## config.mk

```make
export PLATFORM = ihp-sg13g2
export DESIGN_NAME = s1s2_unpack
export DESIGN_NICKNAME = d
export VERILOG_FILES = /design/src/rtl/s1s2_unpack_pkg.sv /design/src/rtl/s1s2_unpack.sv
export SDC_FILE = /design/constraint.sdc
export NUM_CORES = 2
export LEC_CHECK = 0
export BUFFER_PORTS_ARGS = -buffer_cell sg13g2_buf_4
export CAP_MARGIN = 20
export CORE_ASPECT_RATIO = 0.7
export CORE_MARGIN = 24
export CORE_UTILIZATION = 35
export CTS_BUF_LIST = sg13g2_buf_4 sg13g2_buf_8 sg13g2_buf_16
export DETAILED_ROUTE_END_ITERATION = 10
export HOLD_SLACK_MARGIN = 0.08
export PLACE_DENSITY_LB_ADDON = 0.1
export SLEW_MARGIN = 40
export SYNTH_ARGS = -nofsm -noshare
export SYNTH_HDL_FRONTEND = slang
export SYNTH_SLANG_ARGS = --single-unit
```

## constraint.sdc

```tcl
create_clock -name clk -period 1.8 [get_ports clk]
set_clock_uncertainty 0.15 [all_clocks]
set_input_delay 0.36 -clock clk [delete_from_list [all_inputs] [get_ports clk]]
set_output_delay 0.36 -clock clk [all_outputs]
set_load 0.1 [all_outputs]
```

## src/rtl/s1s2_unpack_pkg.sv

```systemverilog
// Shared definitions for the S1S2 unpacker: FSM state encoding and a width helper.
package s1s2_unpack_pkg;

    typedef enum logic [1:0] {
        StIdle,
        StRead,
        StDrain,
        StDone
    } state_e;

    // Address/index width that never collapses to zero bits.
    function automatic int unsigned clog2_min1(input int unsigned v);
        return (v > 1) ? $clog2(v) : 1;
    endfunction

endpackage

```

## src/rtl/s1s2_unpack.sv

```systemverilog
// Reads a run of S1S2 words, takes one half of each as a GF(2^m) element and packs d elements
// per row, MSB-first, into the row memory.
module s1s2_unpack
    import s1s2_unpack_pkg::*;
#(
    parameter int unsigned n        = 47,
    parameter int unsigned m        = 79,
    parameter int unsigned d        = 5,
    parameter int unsigned DELAY_rd = 1,
    localparam int unsigned WIDTH   = m * d,
    localparam int unsigned DEPTH   = n / d + (((n % d) != 0) ? 1 : 0),
    localparam int unsigned AW      = clog2_min1(2 * n),
    localparam int unsigned NW      = AW + 1,
    localparam int unsigned RW      = clog2_min1(DEPTH)
) (
    input  logic             clk,
    input  logic             rst_b,
    input  logic             start,
    input  logic [AW-1:0]    base_addr,
    input  logic [NW-1:0]    num,
    input  logic             half_sel,
    output logic             finish,
    input  logic [2*m-1:0]   S1S2_din,
    output logic [AW-1:0]    S1S2_addr,
    output logic             S1S2_rw,
    output logic [WIDTH-1:0] row_dout,
    output logic [RW-1:0]    row_addr,
    output logic             row_rw
);

    localparam int unsigned SW = clog2_min1(d);

    state_e              state_q, state_d;
    logic [AW-1:0]       base_q, base_d;
    logic [NW-1:0]       num_q, num_d;
    logic [NW-1:0]       iss_q, iss_d;
    logic [NW-1:0]       cap_q, cap_d;
    logic                half_q, half_d;
    logic [SW-1:0]       slot_q, slot_d;
    logic [DELAY_rd-1:0] vld_q, vld_d;
    logic [WIDTH-1:0]    buf_q, buf_d;
    logic [WIDTH-1:0]    row_dout_q, row_dout_d;
    logic [RW-1:0]       row_idx_q, row_idx_d;
    logic                row_rw_q, row_rw_d;
    logic                last_wr_q, last_wr_d;
    logic                finish_q, finish_d;

    logic                issue;
    logic                capture;
    logic                last_elem;
    logic [m-1:0]        elem;
    logic [WIDTH-1:0]    row_new;

    always_comb begin
        issue     = (state_q == StRead);
        capture   = vld_q[DELAY_rd-1];
        elem      = half_q ? S1S2_din[m-1:0] : S1S2_din[2*m-1:m];
        last_elem = (cap_q == num_q - NW'(1));

        row_new = buf_q;
        for (int unsigned k = 0; k < d; k++) begin
            if (slot_q == SW'(k)) begin
                row_new[WIDTH-1-k*m -: m] = elem;
            end
        end

        state_d    = state_q;
        base_d     = base_q;
        num_d      = num_q;
        half_d     = half_q;
        iss_d      = iss_q;
        cap_d      = cap_q;
        slot_d     = slot_q;
        buf_d      = buf_q;
        row_dout_d = '0;
        row_rw_d   = 1'b0;
        last_wr_d  = 1'b0;
        finish_d   = 1'b0;
        row_idx_d  = row_rw_q ? row_idx_q + RW'(1) : row_idx_q;

        // Each issued read is tagged so its data is taken exactly DELAY_rd cycles later.
        vld_d[0] = issue;
        for (int unsigned k = 1; k < DELAY_rd; k++) begin
            vld_d[k] = vld_q[k-1];
        end

        if (capture) begin
            cap_d = cap_q + NW'(1);
            if ((slot_q == SW'(d - 1)) || last_elem) begin
                row_rw_d   = 1'b1;
                row_dout_d = row_new;
                last_wr_d  = last_elem;
                buf_d      = '0;
                slot_d     = '0;
            end else begin
                buf_d  = row_new;
                slot_d = slot_q + SW'(1);
            end
        end

        unique case (state_q)
            StIdle: begin
                if (start) begin
                    base_d    = base_addr;
                    num_d     = num;
                    half_d    = half_sel;
                    iss_d     = '0;
                    cap_d     = '0;
                    slot_d    = '0;
                    buf_d     = '0;
                    row_idx_d = '0;
                    state_d   = (num == '0) ? StDone : StRead;
                end
            end
            StRead: begin
                iss_d = iss_q + NW'(1);
                if (iss_q == num_q - NW'(1)) begin
                    state_d = StDrain;
                end
            end
            StDrain: begin
                if (last_wr_q) begin
                    state_d = StDone;
                end
            end
            StDone: begin
                finish_d = 1'b1;
                state_d  = StIdle;
            end
            default: state_d = StIdle;
        endcase
    end

    always_ff @(posedge clk) begin
        if (!rst_b) begin
            state_q    <= StIdle;
            base_q     <= '0;
            num_q      <= '0;
            half_q     <= 1'b0;
            iss_q      <= '0;
            cap_q      <= '0;
            slot_q     <= '0;
            vld_q      <= '0;
            buf_q      <= '0;
            row_dout_q <= '0;
            row_idx_q  <= '0;
            row_rw_q   <= 1'b0;
            last_wr_q  <= 1'b0;
            finish_q   <= 1'b0;
        end else begin
            state_q    <= state_d;
            base_q     <= base_d;
            num_q      <= num_d;
            half_q     <= half_d;
            iss_q      <= iss_d;
            cap_q      <= cap_d;
            slot_q     <= slot_d;
            vld_q      <= vld_d;
            buf_q      <= buf_d;
            row_dout_q <= row_dout_d;
            row_idx_q  <= row_idx_d;
            row_rw_q   <= row_rw_d;
            last_wr_q  <= last_wr_d;
            finish_q   <= finish_d;
        end
    end

    assign S1S2_addr = issue ? base_q + iss_q[AW-1:0] : '0;
    assign S1S2_rw   = 1'b0;
    assign row_dout  = row_dout_q;
    assign row_addr  = row_idx_q;
    assign row_rw    = row_rw_q;
    assign finish    = finish_q;

endmodule

```

==> results.sh <==
export IMPL_grt_pass1_wl_um=251000
export IMPL_endpoint_kind="primary output"
export IMPL_cts_tree="built"
export IMPL_crit_chain="nand2_2 -> buf_1 -> o21ai_1 -> buf_2 -> a221oi_1 -> o21ai_1 -> nand3_1 -> mux2_2 -> buf_16"
export IMPL_ys_seq_area_share_pct=57.0
export IMPL_synth_ff_type="dfrbpq_1"
export IMPL_fmax_ghz=0.494
export IMPL_clk_pin_slew_ns=0.03
export IMPL_wl_um=176000
export IMPL_die_x_um=589
export IMPL_path_class="flip-flop to primary output"
export IMPL_num_io_pins=586
export IMPL_setup_ws_ns=-0.225
export IMPL_synthCells=3913
export IMPL_slowest_stage="dfrbpq_2"
export IMPL_via_per_inst=5.17
export IMPL_drc=0
export IMPL_metal4_length_um=1800
export IMPL_required_ns=1.29
export IMPL_path_delay_family="buffers and inverters"
export IMPL_stdcell_area_um2=101000
export IMPL_leakagePower_nw=7100
export IMPL_grt_setup_unrepaired="true"
export IMPL_dp_hpwl_um=139000
export IMPL_routed_via_count=30500
export IMPL_synth_top_area_share_pct=57.0
export IMPL_drtIter0Drc=1081
export IMPL_netlist_area_um2=71800
export IMPL_drt_metal2_wl_um=92700
export IMPL_hp_class="flip-flop to flip-flop"
export IMPL_min_period_ns=2.03
export IMPL_area_growth_pct=40.5
export IMPL_n_fill_cell=11400
export IMPL_worst_path_buf_inv=3
export IMPL_max_stage_delay_ns=0.19
export IMPL_synth_cell_types=35
export IMPL_final_layout_size_suffix_gt1_share_pct=29.0
export IMPL_crit_top_cell="o21ai_1"
export IMPL_ys_warn_count=1
export IMPL_ant_nets=0
export IMPL_power_mw=44.2
export IMPL_cts_sinks=835
export IMPL_syn_avg_cell_area_um2=18.3
export IMPL_drv_fanout=1
export IMPL_tapCellCount=0
export IMPL_grt_overflow=0
export IMPL_multiInputGateArea_um2=25700
export IMPL_clock_latency_ns=0.37
export IMPL_grt_max_degree=17
export IMPL_tightest_slew_ns=0.437
export IMPL_clockBufferDepth=3
export IMPL_start_kind="flip-flop"
export IMPL_die_h_um=427
export IMPL_min_period_over_period_pct=113
export IMPL_cts_root_buf="buf_16"
export IMPL_dieArea_um2=252000
export IMPL_final_util_pct=49.8
export IMPL_hold_viol_final=0
export IMPL_peakVddDrop_mv=17.7
export IMPL_synth_seq_cells=835
export IMPL_dr_wl_metal3_um=81200
export IMPL_diodes=0
export IMPL_cts_buffers=122
export IMPL_synth_commonest_cells="dfrbpq_1, nor2_1, nand2_1"
export IMPL_slew_violations=0
export IMPL_track_usage_pct=8.77
export IMPL_violations="fanout limit, setup timing"
export IMPL_grt_pass1_vias=32400
export IMPL_synth_area_leaders="dfrbpq_1, nor3_2, o21ai_1"
export IMPL_htree_levels=4
export IMPL_outcome="finished, violations left"
export IMPL_placed_cell_area_um2=89000
export IMPL_power_density_nw_per_um2=438
export IMPL_cap_violations=0
export IMPL_coreArea_um2=202000
export IMPL_cp_max_fo=4
export IMPL_wl_per_cell_um=29.8
export IMPL_io_buffers=584
export IMPL_setup_viol=385
export IMPL_yosysMostFrequentCell="dfrbpq_1"
export IMPL_antenna_found_initial=1
export IMPL_initial_core_util_pct=35.5
export IMPL_seq_area_um2=40900
export IMPL_yosys_area_top_type="dfrbpq_1"
export IMPL_critPathArrivalTime_ns=1.52
export IMPL_dr_pass1_iters=5
export IMPL_nNetsFinal=6072
export IMPL_rows=99
export IMPL_routabilityCongestion=0.513
export IMPL_relSlewSlack_pct=82.6
[layer usage]
layer   global-route usage [%]  share of wire (%)  up-vias
Metal1                       -                  -    16700
Metal2                    20.1                 53    13600
Metal3                    15.3                 46      211
Metal4                   0.112                1.0        4
Metal5                       0             0.0040        -
[sequential cells by signal, summed over array words and instances (netlist names)]
signal / cells
base_q: 7
buf_q: 395
state_q: 2
row_addr: 4
iss_q: 8
row_dout: 395
last_wr_q: 1
row_rw: 1
finish: 1
num_q: 8
half_q: 1
capture: 1
cap_q: 8
slot_q: 3
[timing repair]
item,4_1_cts,5_1_grt
pin swaps,44,218
endpoints found under the setup margin,352,788
hold buffers,24,0
hold endpoints to repair,19,0
gates resized for setup,158,310
setup buffers,41,57
[final timing paths]
kind                           from                        to  cells past startpoint  slack (ns)
min reg2reg     buf_q[2]$_SDFF_PN0_       buf_q[2]$_SDFF_PN0_                      1        0.12
min             buf_q[2]$_SDFF_PN0_       buf_q[2]$_SDFF_PN0_                      1        0.12
max reg2reg   num_q[2]$_SDFFE_PN0P_  row_dout[278]$_SDFF_PN0_                     12       -0.07
max          base_q[0]$_SDFFE_PN0P_              S1S2_addr[6]                      9       -0.23
[kinds of logic after synthesis]
logic type / synth area share, %
mux: 0.101
simple gates: 23.2
other cells: 0.0202
flops: 57.0
xor+xnor: 0.991
compound gates: 10.7
buf+inv: 8.00
[cells in the final DEF, fill, tap and decap left out, types with 5 or more instances in the layout]
cell type,netlist,routed
or2_1,5,5
a221oi_1,5,5
tiehi,1,835
a22oi_1,5,5
nand2_1,495,492
nand3_1,6,6
dlygate4sd3_1,0,24
nor2_2,100,175
buf_1,321,427
and2_1,88,88
nor2_1,514,439
buf_8,27,93
nor3_1,63,24
nand3b_1,9,9
o21ai_1,483,483
dfrbpq_1,835,825
dfrbpq_2,0,10
nor2b_1,96,96
nand2b_1,11,11
inv_1,9,9
xnor2_1,28,28
buf_2,23,162
nor3_2,339,378
a21oi_1,341,338
buf_4,14,621
buf_16,51,263
xor2_1,21,21
[power breakdown]
part / total [mW] / internal [mW] / switching, mW
clock: 16.2 / 10.5 / 5.70
combinational: 2.73 / 1.19 / 1.54
sequential: 25.3 / 25.2 / 0.0391
[cell type report]
cell class	instances	share of cell area [%]
Multi-Input combinational cell	2631	25.5
Inverter	9	0.0486
Tie cell	836	6.02
Timing Repair Buffer	1460	22.0
Clock buffer	130	5.85
Sequential cell	835	40.6
[stage by stage]
stage / hold WS [ns] / TNS (ns) / instances / setup slack [ns]
4_1_cts: 0.0812 / -2.54 / 5855 / -0.320
6_report: 0.120 / -13.45 / 5901 / -0.225
3_5_place_dp: 0.115 / -16.31 / 5665 / -0.245
2_1_floorplan: 0.105 / 0 / 4747 / 0.00247
5_1_grt: 0.109 / -95.58 / 5901 / -0.427
3_3_place_gp: 0.114 / -4.53 / 5659 / -0.0773
[worst register-to-register path: stages, from the launching register on]
cell and delay [ns]:
dfrbpq_2 0.19, nor4_2 0.22, nand2b_2 0.09, xnor2_1 0.12, buf_1 0.09, nor4_2 0.18, a21oi_2 0.10, buf_8 0.12
buf_16 0.11, buf_16 0.08, buf_16 0.08, buf_16 0.08, nor3_2 0.12
Note: power is estimated with default switching activity, not from simulation.
